$ cat src/rtl/exc_vector_seq_pkg.sv
// Shared constants for the exception entry/return sequencer: state codes,
// next-PC mux selects, vector addresses and cause codes.
package exc_vector_seq_pkg;

    localparam logic [2:0] ST_IDLE     = 3'd0;
    localparam logic [2:0] ST_SAVE_EPC = 3'd1;
    localparam logic [2:0] ST_FETCH    = 3'd2;
    localparam logic [2:0] ST_LOAD_PC  = 3'd3;
    localparam logic [2:0] ST_RETURN   = 3'd4;

    localparam logic [1:0] PCS_SL  = 2'b00;
    localparam logic [1:0] PCS_EPC = 2'b01;
    localparam logic [1:0] PCS_ALU = 2'b10;
    localparam logic [1:0] PCS_VEC = 2'b11;

    localparam logic [31:0] VEC_ADDR_OPCODE   = 32'd253;
    localparam logic [31:0] VEC_ADDR_OVERFLOW = 32'd254;
    localparam logic [31:0] VEC_ADDR_DIV0     = 32'd255;

    localparam logic [1:0] CAUSE_OPCODE   = 2'd0;
    localparam logic [1:0] CAUSE_OVERFLOW = 2'd1;
    localparam logic [1:0] CAUSE_DIV0     = 2'd2;

    function automatic logic [31:0] vec_addr(input logic [1:0] code);
        case (code)
            CAUSE_OPCODE:   vec_addr = VEC_ADDR_OPCODE;
            CAUSE_OVERFLOW: vec_addr = VEC_ADDR_OVERFLOW;
            default:        vec_addr = VEC_ADDR_DIV0;
        endcase
    endfunction

endpackage

$ cat src/rtl/exc_vector_seq_ack_wdt.sv
// Vector-fetch watchdog: loadable down-counter; expired_o rises once a
// started count has reached zero and stays up until cleared or restarted.
module ack_wdt #(
    parameter int unsigned ACK_TIMEOUT = 15
) (
    input  logic clk_i,
    input  logic reset_i,
    input  logic start_i,
    input  logic clear_i,
    output logic expired_o
);

    localparam int unsigned CW = (ACK_TIMEOUT < 1) ? 1 : $clog2(ACK_TIMEOUT + 1);

    logic [CW-1:0] cnt_q, cnt_d;
    logic          run_q, run_d;

    always_comb begin
        cnt_d = cnt_q;
        run_d = run_q;
        if (clear_i) begin
            cnt_d = '0;
            run_d = 1'b0;
        end else if (start_i) begin
            cnt_d = CW'(ACK_TIMEOUT);
            run_d = 1'b1;
        end else if (run_q && (cnt_q != '0)) begin
            cnt_d = cnt_q - CW'(1);
        end
    end

    always_ff @(posedge clk_i or posedge reset_i) begin
        if (reset_i) begin
            cnt_q <= '0;
            run_q <= 1'b0;
        end else begin
            cnt_q <= cnt_d;
            run_q <= run_d;
        end
    end

    assign expired_o = run_q && (cnt_q == '0);

endmodule

$ cat src/rtl/exc_vector_seq.sv
// Exception entry/return sequencer driving the next-PC mux select.
// Optional cause register is built only when EXC_CAUSE_EN is defined.
module exc_vector_seq
    import exc_vector_seq_pkg::*;
#(
    parameter int unsigned ACK_TIMEOUT = 15,
    parameter logic [31:0] EPC_OFFSET  = 32'd4
) (
    input  logic        clk,
    input  logic        reset,
    input  logic        exc_opcode,
    input  logic        exc_overflow,
    input  logic        exc_div0,
    input  logic        rte_req,
    input  logic [31:0] pc_in,
    input  logic        mem_ack,
    input  logic [7:0]  mem_rdata,
    output logic        mem_req,
    output logic [31:0] mem_addr,
    output logic [31:0] epc_out,
    output logic        epc_we,
    output logic [7:0]  vec_byte,
    output logic [1:0]  pc_source,
    output logic        pc_we,
    output logic        busy,
    output logic        vec_timeout,
    output logic [31:0] cause
);

    logic [2:0]  state_q, state_d;
    logic [1:0]  code_q, code_d;
    logic [31:0] epc_q, epc_d;
    logic [7:0]  vec_q, vec_d;
    logic        wdt_start, wdt_clear, wdt_expired;
    logic        exc_any;

    assign exc_any = exc_opcode | exc_overflow | exc_div0;

    // Once the watchdog expires the fetch aborts even if an ack shows up in that same cycle.
    always_comb begin
        state_d = state_q;
        code_d  = code_q;
        epc_d   = epc_q;
        vec_d   = vec_q;
        case (state_q)
            ST_IDLE: begin
                if (exc_any) begin
                    state_d = ST_SAVE_EPC;
                    epc_d   = pc_in - EPC_OFFSET;
                    if (exc_opcode)        code_d = CAUSE_OPCODE;
                    else if (exc_overflow) code_d = CAUSE_OVERFLOW;
                    else                   code_d = CAUSE_DIV0;
                end else if (rte_req) begin
                    state_d = ST_RETURN;
                end
            end
            ST_SAVE_EPC: state_d = ST_FETCH;
            ST_FETCH: begin
                if (wdt_expired) begin
                    vec_d   = 8'h00;
                    state_d = ST_LOAD_PC;
                end else if (mem_ack) begin
                    vec_d   = mem_rdata;
                    state_d = ST_LOAD_PC;
                end
            end
            default: state_d = ST_IDLE;
        endcase
    end

    always_ff @(posedge clk or posedge reset) begin
        if (reset) begin
            state_q <= ST_IDLE;
            code_q  <= CAUSE_OPCODE;
            epc_q   <= '0;
            vec_q   <= '0;
        end else begin
            state_q <= state_d;
            code_q  <= code_d;
            epc_q   <= epc_d;
            vec_q   <= vec_d;
        end
    end

    assign wdt_start = (state_q == ST_SAVE_EPC);
    assign wdt_clear = (state_q == ST_LOAD_PC);

    ack_wdt #(
        .ACK_TIMEOUT(ACK_TIMEOUT)
    ) u_ack_wdt (
        .clk_i    (clk),
        .reset_i  (reset),
        .start_i  (wdt_start),
        .clear_i  (wdt_clear),
        .expired_o(wdt_expired)
    );

`ifdef EXC_CAUSE_EN
    logic [31:0] cause_q, cause_d;

    always_comb begin
        cause_d = cause_q;
        if (state_q == ST_SAVE_EPC) begin
            cause_d = {30'b0, code_q};
        end else if ((state_q == ST_FETCH) && wdt_expired) begin
            cause_d[31] = 1'b1;
        end
    end

    always_ff @(posedge clk or posedge reset) begin
        if (reset) cause_q <= '0;
        else       cause_q <= cause_d;
    end

    assign cause = cause_q;
`else
    assign cause = 32'h0;
`endif

    assign busy        = (state_q != ST_IDLE);
    assign epc_we      = (state_q == ST_SAVE_EPC);
    assign epc_out     = epc_q;
    assign mem_req     = (state_q == ST_FETCH);
    assign mem_addr    = (state_q == ST_FETCH) ? vec_addr(code_q) : 32'h0;
    assign vec_byte    = vec_q;
    assign vec_timeout = (state_q == ST_FETCH) && wdt_expired;
    assign pc_we       = (state_q == ST_LOAD_PC) || (state_q == ST_RETURN);
    assign pc_source   = (state_q == ST_LOAD_PC) ? PCS_VEC :
                         (state_q == ST_RETURN)  ? PCS_EPC : PCS_SL;

endmodule

$ cat config.mk
export PLATFORM = asap7
export DESIGN_NAME = exc_vector_seq
export DESIGN_NICKNAME = d
export VERILOG_FILES = /design/src/rtl/exc_vector_seq_pkg.sv /design/src/rtl/exc_vector_seq_ack_wdt.sv /design/src/rtl/exc_vector_seq.sv
export SDC_FILE = /design/constraint.sdc
export NUM_CORES = 1
export LEC_CHECK = 0
export BUFFER_PORTS_ARGS = -buffer_cell BUFx2_ASAP7_75t_R
export CAP_MARGIN = 20
export CORE_MARGIN = 1
export CORE_UTILIZATION = 40
export CORNER = BC
export DETAILED_ROUTE_END_ITERATION = 12
export PLACE_DENSITY = 0.69
export SLEW_MARGIN = 20
export SYNTH_ARGS = -nofsm -noshare
export SYNTH_HDL_FRONTEND = slang
export SYNTH_HIERARCHICAL = 1
export SYNTH_MINIMUM_KEEP_SIZE = 0
export SYNTH_SLANG_ARGS = --single-unit
$ cat constraint.sdc
# times in ps, capacitances in fF
create_clock -name clk -period 180 [get_ports clk]
set_input_delay 9 -clock clk [delete_from_list [all_inputs] [get_ports clk]]
set_output_delay 9 -clock clk [all_outputs]
set_load 2 [all_outputs]
$ cat asap7_excerpts/config.mk
# From asap7/config.mk (excerpt)
# The design's config.mk overrides what is set with ?=.
export DONT_USE_CELLS          = *x1p*_ASAP7* *xp*_ASAP7*
export DONT_USE_CELLS          += SDF* ICG*
export IO_PLACER_H             ?= M4
export IO_PLACER_V             ?= M5
export MIN_ROUTING_LAYER       ?= M2
export MIN_CLK_ROUTING_LAYER   ?= M4
export MAX_ROUTING_LAYER       ?= M7
$ cat asap7_excerpts/tech.lef
# From asap7/lef/asap7_tech_1x_201209.lef (excerpt)
LAYER M1
  TYPE ROUTING ;
  DIRECTION VERTICAL ;
  PITCH 0.036 ;
  WIDTH 0.018 ;
END M1
LAYER M2
  TYPE ROUTING ;
  DIRECTION HORIZONTAL ;
  WIDTH 0.018 ;
  PITCH 0.045 0.036 ;
END M2
LAYER M3
  TYPE ROUTING ;
  DIRECTION VERTICAL ;
  PITCH 0.036 ;
  WIDTH 0.018 ;
END M3
LAYER M4
  TYPE ROUTING ;
  DIRECTION HORIZONTAL ;
  PITCH 0.048 ;
  WIDTH 0.024 ;
END M4
LAYER M5
  TYPE ROUTING ;
  DIRECTION VERTICAL ;
  PITCH 0.048 ;
  WIDTH 0.024 ;
END M5
LAYER M6
  TYPE ROUTING ;
  DIRECTION HORIZONTAL ;
  PITCH 0.064 ;
  WIDTH 0.032 ;
END M6
LAYER M7
  TYPE ROUTING ;
  DIRECTION VERTICAL ;
  PITCH 0.064 ;
  WIDTH 0.032 ;
  TYPE ROUTING ;
  DIRECTION VERTICAL ;
END M7
# From asap7/lef/asap7sc7p5t_28_R_1x_220121a.lef (excerpt)
SITE asap7sc7p5t
  CLASS CORE ;
  SIZE 0.054 BY 0.270 ;
END asap7sc7p5t
$ cat asap7_excerpts/setRC.tcl
# From asap7/setRC.tcl (excerpt)
# kohm/um and fF/um, for estimates until the routed wires are extracted.
set_layer_rc -layer M2 -resistance 4.62311E-02 -capacitance 1.84542E-01
set_layer_rc -layer M3 -resistance 3.63251E-02 -capacitance 1.53955E-01
set_layer_rc -layer M4 -resistance 2.03083E-02 -capacitance 1.89434E-01
set_layer_rc -layer M5 -resistance 1.93005E-02 -capacitance 1.71593E-01
set_layer_rc -layer M6 -resistance 1.18619E-02 -capacitance 1.76146E-01
set_layer_rc -layer M7 -resistance 1.25311E-02 -capacitance 1.47030E-01
set_wire_rc -signal -resistance 3.23151E-02 -capacitance 1.73323E-01
set_wire_rc -clock -resistance 5.13971E-02 -capacitance 1.44549E-01
$ cat asap7_excerpts/cells.lib
/* Parts of the Liberty data used for synthesis and timing (excerpt, values as in the source). It
   holds, for a selection of cell families, the type with the most instances after synthesis (run
   1). It also covers part of the worst setup path after synthesis (run 1). Delay tables are given
   for some arcs of that path, cut to the rows and columns near its slews and loads. Where several
   tables fit an arc's edges, the slowest sets its delay; tables that set no delay on this path are
   left out. The other tables are samples, cut to their first index points. Units and nominal
   conditions, the same in each file, are given once. Everything else is left out. */
/* asap7/lib/NLDM/asap7sc7p5t_AO_RVT_FF_nldm_211120.lib.gz */
library (asap7sc7p5t_AO_RVT_FF_nldm_211120) {
  delay_model : table_lookup;
  capacitive_load_unit (1,ff);
  leakage_power_unit : "1pW";
  time_unit : "1ps";
  voltage_unit : "1V";
  nom_temperature : 0;
  nom_voltage : 0.77;
  operating_conditions (PVT_0P77V_0C) {
    process : 1;
    temperature : 0;
    voltage : 0.77;
  }
  lu_table_template (delay_template_7x7_x1) {
    variable_1 : input_net_transition;
    variable_2 : total_output_net_capacitance;
  }
  cell (AO21x1_ASAP7_75t_R) {
    area : 0.08748;
    pin (Y) {
      direction : output;
      function : "(A1 * A2) + (B)";
      timing () {
        related_pin : "B";
        timing_sense : positive_unate;
        timing_type : combinational;
        when : "(!A1 * A2)";
        cell_fall (delay_template_7x7_x1) {
          index_1 ("10, 20");
          index_2 ("0.72, 1.44");
          values ( \
            "16.1007, 18.2854", \
            "18.1893, 20.3957" \
          );
        }
      }
    }
    pin (A1) {
      direction : input;
      capacitance : 0.620008;
    }
    pin (A2) {
      direction : input;
      capacitance : 0.634173;
    }
    pin (B) {
      direction : input;
      capacitance : 0.634463;
    }
  }
}
/* asap7/lib/NLDM/asap7sc7p5t_INVBUF_RVT_FF_nldm_220122.lib.gz */
library (asap7sc7p5t_INVBUF_RVT_FF_nldm_211120) {
  lu_table_template (delay_template_7x7_x1) {
    variable_1 : input_net_transition;
    variable_2 : total_output_net_capacitance;
  }
  power_lut_template (power_template_7x7_x1) {
    variable_1 : input_transition_time;
    variable_2 : total_output_net_capacitance;
  }
  cell (BUFx2_ASAP7_75t_R) {
    area : 0.0729;
    leakage_power () {
      value : 86.9786;
    }
    pin (Y) {
      direction : output;
      function : "A";
      internal_power () {
        related_pin : "A";
        rise_power (power_template_7x7_x1) {
          index_1 ("5, 10");
          index_2 ("1.44, 2.88");
          values ( \
            "0.225307, 0.235589", \
            "0.218563, 0.227516" \
          );
        }
      }
    }
    pin (A) {
      direction : input;
      capacitance : 0.577042;
    }
  }
  cell (INVx1_ASAP7_75t_R) {
    area : 0.04374;
    leakage_power () {
      value : 32.6162;
    }
    pin (Y) {
      direction : output;
      function : "!A";
      timing () {
        related_pin : "A";
        timing_sense : negative_unate;
        timing_type : combinational;
        cell_rise (delay_template_7x7_x1) {
          index_1 ("10, 20, 40, 80");
          index_2 ("1.44, 2.88, 5.76");
          values ( \
            "8.77241, 12.5882, 20.1878", \
            "11.5546, 16.0743, 23.6779", \
            "15.3862, 21.4407, 30.6086", \
            "20.7902, 28.861, 41.2033" \
          );
        }
      }
    }
    pin (A) {
      direction : input;
      capacitance : 0.683716;
    }
  }
}
/* asap7/lib/NLDM/asap7sc7p5t_OA_RVT_FF_nldm_211120.lib.gz */
library (asap7sc7p5t_OA_RVT_FF_nldm_211120) {
  lu_table_template (delay_template_7x7_x1) {
    variable_1 : input_net_transition;
    variable_2 : total_output_net_capacitance;
  }
  cell (OA21x2_ASAP7_75t_R) {
    area : 0.10206;
    pin (Y) {
      direction : output;
      function : "(A1 * B) + (A2 * B)";
      timing () {
        related_pin : "B";
        timing_sense : positive_unate;
        timing_type : combinational;
        when : "(A1 * A2)";
        cell_fall (delay_template_7x7_x1) {
          index_1 ("5, 10, 20");
          index_2 ("1.44, 2.88");
          values ( \
            "12.4677, 14.5516", \
            "14.1352, 16.1933", \
            "17.1927, 19.2881" \
          );
        }
      }
    }
    pin (A1) {
      direction : input;
      capacitance : 0.618357;
    }
    pin (A2) {
      direction : input;
      capacitance : 0.64849;
    }
    pin (B) {
      direction : input;
      capacitance : 0.636321;
    }
  }
}
/* asap7/lib/NLDM/asap7sc7p5t_SIMPLE_RVT_FF_nldm_211120.lib.gz */
library (asap7sc7p5t_SIMPLE_RVT_FF_nldm_250407) {
  lu_table_template (delay_template_7x7) {
    variable_1 : input_net_transition;
    variable_2 : total_output_net_capacitance;
  }
  cell (AND5x1_ASAP7_75t_R) {
    area : 0.11664;
    pin (Y) {
      direction : output;
      function : "(A * B * C * D * E)";
      timing () {
        related_pin : "C";
        timing_sense : positive_unate;
        timing_type : combinational;
        cell_rise (delay_template_7x7) {
          index_1 ("20, 40");
          index_2 ("5.76, 11.52");
          values ( \
            "44.4403, 60.3535", \
            "47.2935, 63.2605" \
          );
        }
      }
    }
    pin (A) {
      direction : input;
      capacitance : 0.565781;
    }
    pin (B) {
      direction : input;
      capacitance : 0.521039;
    }
    pin (C) {
      direction : input;
      capacitance : 0.519626;
    }
    pin (D) {
      direction : input;
      capacitance : 0.519304;
    }
    pin (E) {
      direction : input;
      capacitance : 0.560405;
    }
  }
  cell (NOR2x1_ASAP7_75t_R) {
    area : 0.08748;
    pin (Y) {
      direction : output;
      function : "(!A * !B)";
      timing () {
        related_pin : "A";
        timing_sense : negative_unate;
        timing_type : combinational;
        cell_fall (delay_template_7x7) {
          index_1 ("20, 40, 80");
          index_2 ("0.72, 1.44");
          values ( \
            "10.7685, 13.0528", \
            "13.8616, 16.8677", \
            "18.0619, 21.9238" \
          );
        }
      }
    }
    pin (A) {
      direction : input;
      capacitance : 1.08944;
    }
    pin (B) {
      direction : input;
      capacitance : 1.10419;
    }
  }
  cell (OR4x1_ASAP7_75t_R) {
    area : 0.10206;
    pin (Y) {
      direction : output;
      function : "(A) + (B) + (C) + (D)";
      timing () {
        related_pin : "D";
        timing_sense : positive_unate;
        timing_type : combinational;
        cell_fall (delay_template_7x7) {
          index_1 ("5, 10, 20");
          index_2 ("0.72, 1.44");
          values ( \
            "25.4774, 28.3551", \
            "26.2724, 29.148", \
            "27.7786, 30.6621" \
          );
        }
      }
    }
    pin (A) {
      direction : input;
      capacitance : 0.65693;
    }
    pin (B) {
      direction : input;
      capacitance : 0.613645;
    }
    pin (C) {
      direction : input;
      capacitance : 0.612334;
    }
    pin (D) {
      direction : input;
      capacitance : 0.630443;
    }
  }
}
/* asap7/lib/NLDM/asap7sc7p5t_SEQ_RVT_FF_nldm_220123.lib */
library (asap7sc7p5t_SEQ_RVT_FF_nldm_220123) {
  lu_table_template (delay_template_7x7) {
    variable_1 : input_net_transition;
    variable_2 : total_output_net_capacitance;
  }
  power_lut_template (passive_power_template_7x1) {
    variable_1 : input_transition_time;
  }
  cell (DFFASRHQNx1_ASAP7_75t_R) {
    area : 0.37908;
    leakage_power () {
      value : 190.671;
    }
    pin (QN) {
      direction : output;
      function : "IQN";
      timing () {
        related_pin : "CLK";
        timing_sense : non_unate;
        timing_type : rising_edge;
        cell_fall (delay_template_7x7) {
          index_1 ("5, 10, 20");
          index_2 ("2.88, 5.76, 11.52");
          values ( \
            "46.7566, 56.3899, 71.9257", \
            "48.2945, 57.9249, 73.4601", \
            "51.0991, 60.73, 76.2625" \
          );
        }
      }
    }
    pin (CLK) {
      direction : input;
      capacitance : 0.503152;
      internal_power () {
        when : "(!D * !RESETN * !SETN * !QN)";
        rise_power (passive_power_template_7x1) {
          index_1 ("5, 10");
          values ( \
            "0.3345, 0.32966" \
          );
        }
      }
    }
    pin (D) {
      direction : input;
      capacitance : 0.623429;
    }
    pin (RESETN) {
      direction : input;
      capacitance : 0.802909;
    }
    pin (SETN) {
      direction : input;
      capacitance : 1.16446;
    }
    ff (IQN,IQNN) {
      clear : "!SETN";
      clocked_on : "CLK";
      next_state : "!D";
      preset : "!RESETN";
    }
  }
}
The excerpt's cells in the synthesized netlist (run 1):

Cells by type
* BUFx2: number 78, total area 5.686 um^2
* INVx1: number 60, total area 2.624 um^2
* DFFASRHQNx1: number 50, total area 18.954 um^2
* OA21x2: number 38, total area 3.878 um^2
* AO21x1: number 29, total area 2.537 um^2
* OR4x1: number 13, total area 1.327 um^2
* NOR2x1: number 8, total area 0.700 um^2
* AND5x1: number 1, total area 0.117 um^2
* types not in the excerpt (21): number 101, total area 11.956 um^2
* all cells: number 378, total area 47.779 um^2

Worst setup path after synthesis (run 1), arc by arc:

Ideal clock, no wire load.

* kind: register to register
* launch clock arrival: 0.0 ps

Arcs
* DFFASRHQNx1: timing arc CLK to QN, edge in and out rise to fall, slew at the input 0.0 ps, fanout 5, load 3.26 fF, cell delay 46.5 ps, output arrival 46.5 ps
* INVx1: timing arc A to Y, edge in and out fall to rise, slew at the input 28.7 ps, fanout 5, load 2.88 fF, cell delay 18.4 ps, output arrival 64.9 ps
* AND5x1: timing arc C to Y, edge in and out rise to rise, slew at the input 23.6 ps, fanout 4, load 2.91 fF, cell delay 37.1 ps, output arrival 102.0 ps
* NOR2x1: timing arc A to Y, edge in and out rise to fall, slew at the input 25.4 ps, fanout 1, load 0.63 fF, cell delay 11.3 ps, output arrival 113.3 ps
* OR4x1: timing arc D to Y, edge in and out fall to fall, slew at the input 11.8 ps, fanout 1, load 0.58 fF, cell delay 26.0 ps, output arrival 139.2 ps
* BUFx2: timing arc A to Y, edge in and out fall to fall, slew at the input 9.4 ps, fanout 9, load 6.16 fF, cell delay 21.3 ps, output arrival 160.6 ps
* AO21x1: timing arc B to Y, edge in and out fall to fall, slew at the input 18.2 ps, fanout 1, load 0.63 fF, cell delay 17.5 ps, output arrival 178.1 ps
* OA21x2: timing arc B to Y, edge in and out fall to fall, slew at the input 7.3 ps, fanout 1, load 0.62 fF, cell delay 12.1 ps, output arrival 190.2 ps

* arrival: 190.2 ps
* required time: 174.8 ps
* slack: -15.4 ps

==> flow_results.org, run 1 <==
** Status
- Result of the run :: finished, violations left
- Violated checks :: setup timing

** Layout
- After routing the design area is about 66 µm².
- The number of antenna diodes in the final layout is 0.
- The area growth from synthesis to layout is 38.1%.
- Post-Layout Cell Count :: approximately 700
- The net count of the finished layout is 662.
- Proportion of layout cells with a drive suffix above 1 :: roughly half
- For this run, the share of the core covered by cells in the final layout is approximately 56%.

** Clock network
- At the later pin of the worst-skew pair, clock insertion delay measures between 40 and 50 ps.
- TritonCTS built the clock tree.
- CTS saw 50 sinks.
- The root buffer cell chosen for the clock tree is BUFx4_ASAP7_75t_R.
- Number of levels in the clock H-tree :: 2
- Maximum clock path buffer count :: 2
- Cts bufs inserted :: 5
- Clock transition at path regs :: around 21 ps

** Floorplan
- The floorplan step defined a die boundary enclosing roughly 170 µm².
- Once the floorplan was initialized, standard cells occupied 40.8% of the core.
- Area of the placeable core :: between 100 and 150 µm²
- After floorplanning, the core was divided into 40 placement rows.
- Boundary Pins :: between 150 and 200
- The die is roughly 13 µm tall.
- Overall die width :: about 13 µm

** Logic synthesis
- Of all flip-flops after synthesis, the portion carrying an async set or reset was 100%.
- Synth Register Bits :: 50
- The most common cell in the synthesized netlist is BUFx2_ASAP7_75t_R.
- Counting distinct cell types in the post-synthesis netlist gives 29.
- Cell accounting for the most synthesized area :: DFFASRHQNx1_ASAP7_75t_R
- Cell count after synthesis :: about 380
- Post-Syn Area :: approximately 48 µm²
- For this run, the number of Yosys warnings is 33.
- After synthesis, flip-flops and latches occupy just under 40% of the total area.
- Top-area cell type share of the netlist area :: 39.7%
- Yosys attributes the largest share of cell area to DFFASRHQNx1_ASAP7_75t_R 40%, BUFx2_ASAP7_75t_R 12%, OA21x2_ASAP7_75t_R 8.1%, INVx1_ASAP7_75t_R 5.5%, AO21x1_ASAP7_75t_R 5.3%.
- Counting instances in the post-synthesis netlist gives the leading cell types as 78 x BUFx2_ASAP7_75t_R, 60 x INVx1_ASAP7_75t_R, 50 x DFFASRHQNx1_ASAP7_75t_R.
- Average footprint of a synthesized cell :: 0.126 µm²
- Most used flip-flop cell after synthesis :: DFFASRHQNx1_ASAP7_75t_R

** STA
- Unrepaired setup endpoints after global routing :: true
- Crit path setup slack, layout :: -0.592 ps
- Setup violations remaining at the end of the flow were counted as 1.
- For this run, the top clock speed supported by timing is about 5500 MHz.
- Clock tree skew after final layout :: 2.51 ps
- At the pin with the least slew margin, the transition time is roughly 63 ps.
- In this run the tightest slew margin relative to its limit is between 80% and 90%.
- Final setup TNS :: -0.592 ps
- Time the worst path needs with I/O delays and setup :: between 150 and 200 ps
- The worst path uses 100% of the clock period.
- Final Max Tran Viols :: 0
- The final-report hold violation count is 0.
- Across all hold checks on the routed design, the worst slack comes to 1.82 ps.

** Hold path
- Worst hold path stage count :: 4
- The path class of the tightest hold or removal check is in2reg.

** Place
- Timing analysis after detailed placement gives a worst setup slack of roughly 5.7 ps.
- In this run the cell area measured after placement is 59.1 µm².
- In this run the tool buffered the top-level ports with around 100 buffer cells.
- In this run, placement finished with an instance count of 613.
- RePlAce Congestion :: roughly 0.51
- Once detailed placement completed, the half-perimeter wirelength came to between 800 and 900 µm.

** Power
- Total power draw :: 2.69 mW
- Across the VDD grid, the largest voltage drop is 16.1 mV.
- Power density cells :: between 40000 and 50000 nW/µm²
- Leakage :: ~32 nW

** Global route
- For this run, global-route usage on M4 was measured as under 10%.
- Pin count of the biggest net entering global routing :: 46
- Global-route track usage on M3 :: between 10% and 20%
- In the global route stage, overall resource usage came out at between 7 and 8%.
- In this run the most used layer during global routing was M2.
- In the global route stage, M2 resource usage came out at between 10% and 20%.
- Summed over all layers, the global routing overflow is 0.
- The first global-routing pass estimated roughly 1.8 mm of wire.
- The via count of the first global-routing pass was 3930.

** Worst setup path
- The worst register-to-register path has a depth of 5.
- Family of cells with the greatest summed delay on the critical path :: flip-flops
- WS Path Type :: reg2out
- The critical path crosses 4 cells after its start point.
- Max Fanout on Critical Path :: 12
- Delay contributed by the slowest stage of the critical path :: ~55 ps
- The number of buffers and inverters on the critical path is 3.
- Type of destination of the critical path :: output port
- The worst setup path is launched from a flip-flop.
- Walking the worst path, the cells encountered are AND3x2, BUFx6f, INVx1, BUFx2.
- For the worst setup path, the data required time is between 150 and 200 ps.
- Endpoint arrival time on the critical path :: about 170 ps
- Slowest cell on crit path :: DFFASRHQNx1_ASAP7_75t_R

** Detailed routing
- Routed Antenna Nets :: 0
- Detailed-route via count :: about 4000
- # DRC :: 0
- Wire length reported by the detailed router :: ~1.1 mm
- DR WL/cell :: ~1.6 µm
- 1st-iter DRT viols :: 84
- The first detailed-routing pass took 4 iterations.
- Via density :: approximately 5.8

** Run
- MaxCap Viol Count :: 0
==> power breakdown <==
group | switching, mW | internal [mW] | leakage (nW)
sequential | 0.110 | 0.748 | 6.06
clock | 0.139 | 0.0808 | 0.538
combinational | 0.773 | 0.837 | 25.8
==> worst register-to-register path: cells and delay by family (launching register included) <==
family	cells	stage delay [ps]
AND/OR/NAND/NOR	3	73
flip-flops	1	55
AO/OA/AOI/OAI	1	25
buffers and inverters	1	19
==> path summary, 6_finish.rpt <==
kind / startpoint / endpoint / slack (ps)
hold / removal: pc_in[0] / epc_out[0]$_DFFE_PP0P_ / 2
min in group asynchronous: reset / u_ack_wdt/cnt_q[0]$_DFFE_PP0P_ / 11
setup reg to reg: state_q[0]$_DFFE_PP0P_ / epc_out[31]$_DFFE_PP0P_ / 5
hold reg to reg: epc_out[29]$_DFFE_PP0P_ / epc_out[29]$_DFFE_PP0P_ / 39
setup / recovery: state_q[0]$_DFFE_PP0P_ / busy / -0.6
max in group asynchronous: reset / epc_out[27]$_DFFE_PP0P_ / 138
==> registers in the layout, summed over array words and instances (netlist names) <==
name and cells:
code_q 2, epc_out 32, state_q 3, u_ack_wdt/cnt_q 4, u_ack_wdt/run_q 1, vec_byte 8
==> kinds of logic after synthesis <==
group	count (synthesis)	share of synthesized area, %
other	3	0.275
AO/OA/AOI/OAI	106	24.9
XOR/XNOR	9	3.02
buffers and inverters	141	18.3
flip-flops	50	39.7
AND/OR/NAND/NOR	69	13.8
==> cell type report <==
cell class,count,area (µm²)
Clock buffer,6,0.583
Clock inverter,2,0.160
Fill cell,633,51.2
Inverter,60,2.67
Multi-Input combinational cell,184,20.4
Sequential cell,50,19.0
Tap cell,80,2.33
Tie cell,106,4.64
Timing Repair Buffer,208,16.2
==> layout by cell type, fill, tap and decap left out, types with 3 or more instances in the layout <==
cell,n
AND3x1_ASAP7_75t_R,7
AO21x1_ASAP7_75t_R,29
AOI21x1_ASAP7_75t_R,9
AOI22x1_ASAP7_75t_R,7
BUFx2_ASAP7_75t_R,172
BUFx3_ASAP7_75t_R,28
BUFx4_ASAP7_75t_R,5
BUFx6f_ASAP7_75t_R,9
DFFASRHQNx1_ASAP7_75t_R,50
INVx1_ASAP7_75t_R,57
INVx2_ASAP7_75t_R,3
NAND2x1_ASAP7_75t_R,7
NOR2x1_ASAP7_75t_R,8
OA211x2_ASAP7_75t_R,5
OA21x2_ASAP7_75t_R,38
OA31x2_ASAP7_75t_R,7
OAI21x1_ASAP7_75t_R,9
OR2x2_ASAP7_75t_R,7
OR3x1_ASAP7_75t_R,10
OR4x1_ASAP7_75t_R,12
OR4x2_ASAP7_75t_R,3
OR5x1_ASAP7_75t_R,6
TIEHIx1_ASAP7_75t_R,50
TIELOx1_ASAP7_75t_R,56
XNOR2x2_ASAP7_75t_R,9
==> what timing repair did <==
action                                 CTS  global route
endpoints found under the hold margin   87             1
setup buffers                            1             3
hold buffers                            69             1
pin swaps                                1             3
resized for setup                       14             4
setup endpoints to repair               13            11
cloned                                   1             0
==> routing by layer <==
metal | share of wire, % | wire length (µm) | up-vias
M7 | 0 | 0 | -
M2 | 34 | 370 | 2092
M1 | - | - | 1559
M5 | 6.2 | 67 | 0
M4 | 13 | 136 | 89
M3 | 47 | 511 | 279
M6 | 0 | 0 | 0
Power figures use the tool's default switching activity.
==> run 2: changes to the inputs <==
--- a/config.mk
+++ b/config.mk
@@ -5,13 +5,15 @@
 export SDC_FILE = /design/constraint.sdc
 export NUM_CORES = 1
 export LEC_CHECK = 0
+export ABC_AREA = 1
 export BUFFER_PORTS_ARGS = -buffer_cell BUFx2_ASAP7_75t_R
 export CAP_MARGIN = 20
 export CORE_MARGIN = 1
 export CORE_UTILIZATION = 40
 export CORNER = BC
 export DETAILED_ROUTE_END_ITERATION = 12
-export PLACE_DENSITY = 0.69
+export GPL_ROUTABILITY_DRIVEN = 1
+export PLACE_DENSITY = 0.68
 export SLEW_MARGIN = 20
 export SYNTH_ARGS = -nofsm -noshare
 export SYNTH_HDL_FRONTEND = slang
==> flow_results.org, run 2 <==
** Status
- The flow ran to the end, but the final reports show violations.
- Violated checks :: setup timing

** STA
- Clock tree skew after final layout :: about 2.3 ps
- Time the worst path needs with I/O delays and setup :: about 190 ps
- Final worst path period share :: 103%
- Final Max Tran Viols :: 0
- Number of failing setup endpoints in the final timing report :: 14
- At the pin with the least slew margin, the transition time is roughly 110 ps.
- Number of hold violations in the final report :: 0
- For this run, the top clock speed supported by timing is 5370 MHz.
- Max-Slew Margin vs Limit :: 65.4%
- Across all setup checks in the final design, the least slack found is -6.26 ps.
- Setup repair after global routing could not meet its margin everywhere.
- Setup total negative slack on the finished layout was measured at -63.1 ps.

** Worst setup path
- Number of cells on the worst reg-to-reg path :: 8
- The worst setup path is launched from a flip-flop.
- Endpoint arrival time on the critical path :: between 150 and 200 ps
- On the worst path, the slowest cell contributes a delay of 45 ps.
- Slowest cell on crit path :: DFFASRHQNx1_ASAP7_75t_R
- The worst setup path is captured at an output port.
- Family of cells with the greatest summed delay on the critical path :: buffers and inverters
- Cells along the critical path :: BUFx3, INVx3, AND3x4, BUFx6f, BUFx6f, BUFx3
- The critical path ends at mem_addr[7].
- Launch instance of the worst register-to-register path :: state_q[1]$_DFFE_PP0P_
- Together, buffers and inverters on the worst path number 5.
- The critical path runs through a total of 6 cells.
- For the worst setup path, the data required time is 171 ps.
- Tracing the worst setup path back leads to its startpoint at state_q[1]$_DFFE_PP0P_.
- The worst register-to-register path ends at epc_out[0]$_DFFE_PP0P_.
- The critical path in this run is classified as reg2out.
- The worst register-to-register path has a setup slack of -5 ps.
- Max Fanout on Critical Path :: 7

** Floorplan
- Standard-cell row count :: 43
- Die height :: approximately 14 µm
- Pin placement for this block handled roughly 160 I/O pins.
- For this configuration, the core starts out at a cell density of ~40%.
- From left edge to right edge, the die measures about 14 µm.
- The die covers 190 µm².
- After floorplanning, the core was sized to cover about 140 µm².

** Logic synthesis
- Counting flops with an async set or reset pin after synthesis yields a share of 100%.
- DFFASRHQNx1_ASAP7_75t_R takes more of the synthesized area than any other cell.
- Synth Register Bits :: 50
- Ranked by total cell area, the synthesized netlist is headed by DFFASRHQNx1_ASAP7_75t_R 34%, NAND2x1_ASAP7_75t_R 9.6%, NOR2x1_ASAP7_75t_R 9.0%, BUFx2_ASAP7_75t_R 8.6%, INVx1_ASAP7_75t_R 6.3%.
- The cell count after synthesis came out at 484.
- The synthesized netlist contains 30 unique library cells.
- In this run the mean area of a mapped cell was between 0.1 and 0.15 µm².
- The synthesized netlist occupies a cell area of around 56 µm².
- The most common cell in the synthesized netlist is INVx1_ASAP7_75t_R.
- Sequential fraction of the synthesis area :: 34.0%
- The commonest cells after synthesis are 80 x INVx1_ASAP7_75t_R, 66 x BUFx2_ASAP7_75t_R, 61 x NAND2x1_ASAP7_75t_R.
- Of the post-synthesis cell area, the dominant cell type holds about a third.
- YS warnings :: 33
- Most used flip-flop cell after synthesis :: DFFASRHQNx1_ASAP7_75t_R

** Power
- The worst-case IR drop observed on VDD is approximately 10 mV.
- Power density cells :: around 39000 nW/µm²
- Total power draw :: 2.91 mW
- The analysis attributes to cell leakage a power of about 37 nW.

** Clock network
- Maximum clock path buffer count :: 2
- CTS Sinks :: 50
- Root Driver :: BUFx4_ASAP7_75t_R
- Clock tree synthesis inserted a total of 5 buffers.
- Number of levels in the clock H-tree :: 2
- Clock latency reported for the late side of the worst-skew pair :: about 44 ps
- Clock-pin slew was measured on the worst setup and hold paths at roughly 22 ps.
- CTS tree :: done

** Layout
- Final #Nets :: slightly below 800
- Fill cells :: roughly 780
- In the layout the commonest cells are 161 x BUFx2_ASAP7_75t_R, 79 x INVx1_ASAP7_75t_R, 61 x NAND2x1_ASAP7_75t_R.
- Proportion of layout cells with a drive suffix above 1 :: a little under two fifths
- Diodes inserted :: 0
- Final non-filler cell area :: approximately 75 µm²
- From synthesis to final layout, the design area changed by 34.1%.
- Flip-flop count of the largest register after layout :: 32
- Commonest non-fill, non-tap cell in the layout :: BUFx2_ASAP7_75t_R

** Detailed routing
- Wire segments on M3 add up to ~610 µm in the final route.
- The detail route stage leaves a number of antenna-violating nets equal to 0.
- After detailed routing, the number of vias per cell comes to 5.48.
- DR WL/cell :: 1.53 µm
- After detailed routing, the M4 layer carries approximately 120 µm of wire.
- Number of search-and-repair iterations in the first detailed-routing pass :: 2
- The detailed router put a total of about 450 µm of wire on M2.
- The detailed router placed about 4400 vias in this run.
- Wire length reported by the detailed router :: 1.24 mm
- # DRC :: 0
- For this block, the initial DRC count from the detailed router was 50.

** Place
- The congestion estimate from routability-driven global placement came to around 0.53.
- Total of buffers placed on input and output ports :: approximately 100
- Post-detail-place hpwl :: approximately 1000 µm
- Timing analysis after detailed placement gives a worst setup slack of ~1.6 ps.
- Post-detailed-placement cell area :: about 66 µm²

** Global route
- Global-route wire length before repair :: about 2.0 mm
- Via count of the first global-routing pass :: 4461
- Overall Global Routing Usage :: roughly 8%
- Global routing finished with a remaining overflow of 0.
- Pin count of the biggest net entering global routing :: 46

** Hold path
- The worst hold path belongs to the class in2reg.

** Run
- Across the run, the number of max-cap violations was 0.
run 2: cell count changes in the layout (fill, tap and decap cells not counted), moves of 17 or more:
| cell | delta |
|---|---|
| NOR2x1_ASAP7_75t_R | +49 |
| NAND2x1_ASAP7_75t_R | +54 |
| AND2x2_ASAP7_75t_R | +18 |
| OA21x2_ASAP7_75t_R | -31 |
| OAI21x1_ASAP7_75t_R | +17 |
| INVx1_ASAP7_75t_R | +22 |
run 2: through the flow:
stage / util (%) / hold slack, ps / cells
after floorplan: - / 6.79 / 587
after global placement: 48.6 / 19.4 / 721
after detailed placement: 48.6 / 19.3 / 721
after CTS: 53.7 / 1.84 / 805
after global routing: 54.6 / 1.13 / 812
final: 54.6 / 2.71 / 812
run 2: power breakdown:
part           internal (mW)  leakage [nW]  total (mW)  switching [mW]
clock network         0.0807         0.538       0.222           0.141
logic                  0.864          31.0        1.87            1.00
registers              0.716          5.74       0.827           0.111
run 2: worst min-delay path by stage:
stage / startpoint / end / slack, ps / cells past startpoint
after floorplan: reset / u_ack_wdt/cnt_q[0]$_DFFE_PP0P_ / 7 / 1
after detailed placement: reset / u_ack_wdt/run_q$_DFFE_PP0P_ / 19 / 2
after global placement: reset / u_ack_wdt/run_q$_DFFE_PP0P_ / 19 / 2
after global routing: exc_overflow / code_q[1]$_DFFE_PP0P_ / 1 / 5
after CTS: pc_in[11] / epc_out[11]$_DFFE_PP0P_ / 2 / 5
final: pc_in[23] / epc_out[23]$_DFFE_PP0P_ / 3 / 6
run 2: cell families (layout without fill, tap and decap cells):
group                  count (synthesis)  after routing  share of synthesized area (%)
AND/OR/NAND/NOR                      182            183                           31.5
buffers and inverters                162            300                           17.0
AO/OA/AOI/OAI                         79             79                           15.0
flip-flops                            50             50                           34.0
XOR/XNOR                               8              8                           2.33
other                                  3            106                          0.236
run 2: timing repair:
item / 4_1_cts / 5_1_grt
hold buffers: 70 / 0
setup buffers: 6 / 5
setup endpoints to repair: 19 / 45
gates resized for setup: 17 / 20
cloned: 0 / 2
pin swaps: 1 / 3
endpoints found under the hold margin: 91 / 0
run 2: cell type report:
type	count	area (µm²)	area share (%)
Multi-Input combinational cell	270	27.5	36.8
Clock buffer	6	0.583	0.781
Sequential cell	50	19.0	25.4
Clock inverter	2	0.160	0.215
Inverter	91	4.29	5.74
Timing Repair Buffer	201	16.0	21.5
Tap cell	86	2.51	3.36
Tie cell	106	4.64	6.21
run 2: metal layers:
layer  part of all wire (%)  global-route usage [%]
M7                        0                       0
M6                        0                       0
M5                      5.1                    2.55
M4                      9.3                    3.36
M3                       49                    16.8
M2                       36                    16.5
run 2: tightest hold or removal path: stages:
cell and delay [ps]:
BUFx2_ASAP7_75t_R 11, BUFx2_ASAP7_75t_R 14, INVx1_ASAP7_75t_R 7, AOI21x1_ASAP7_75t_R 6, OAI21x1_ASAP7_75t_R 8, NAND2x1_ASAP7_75t_R 5
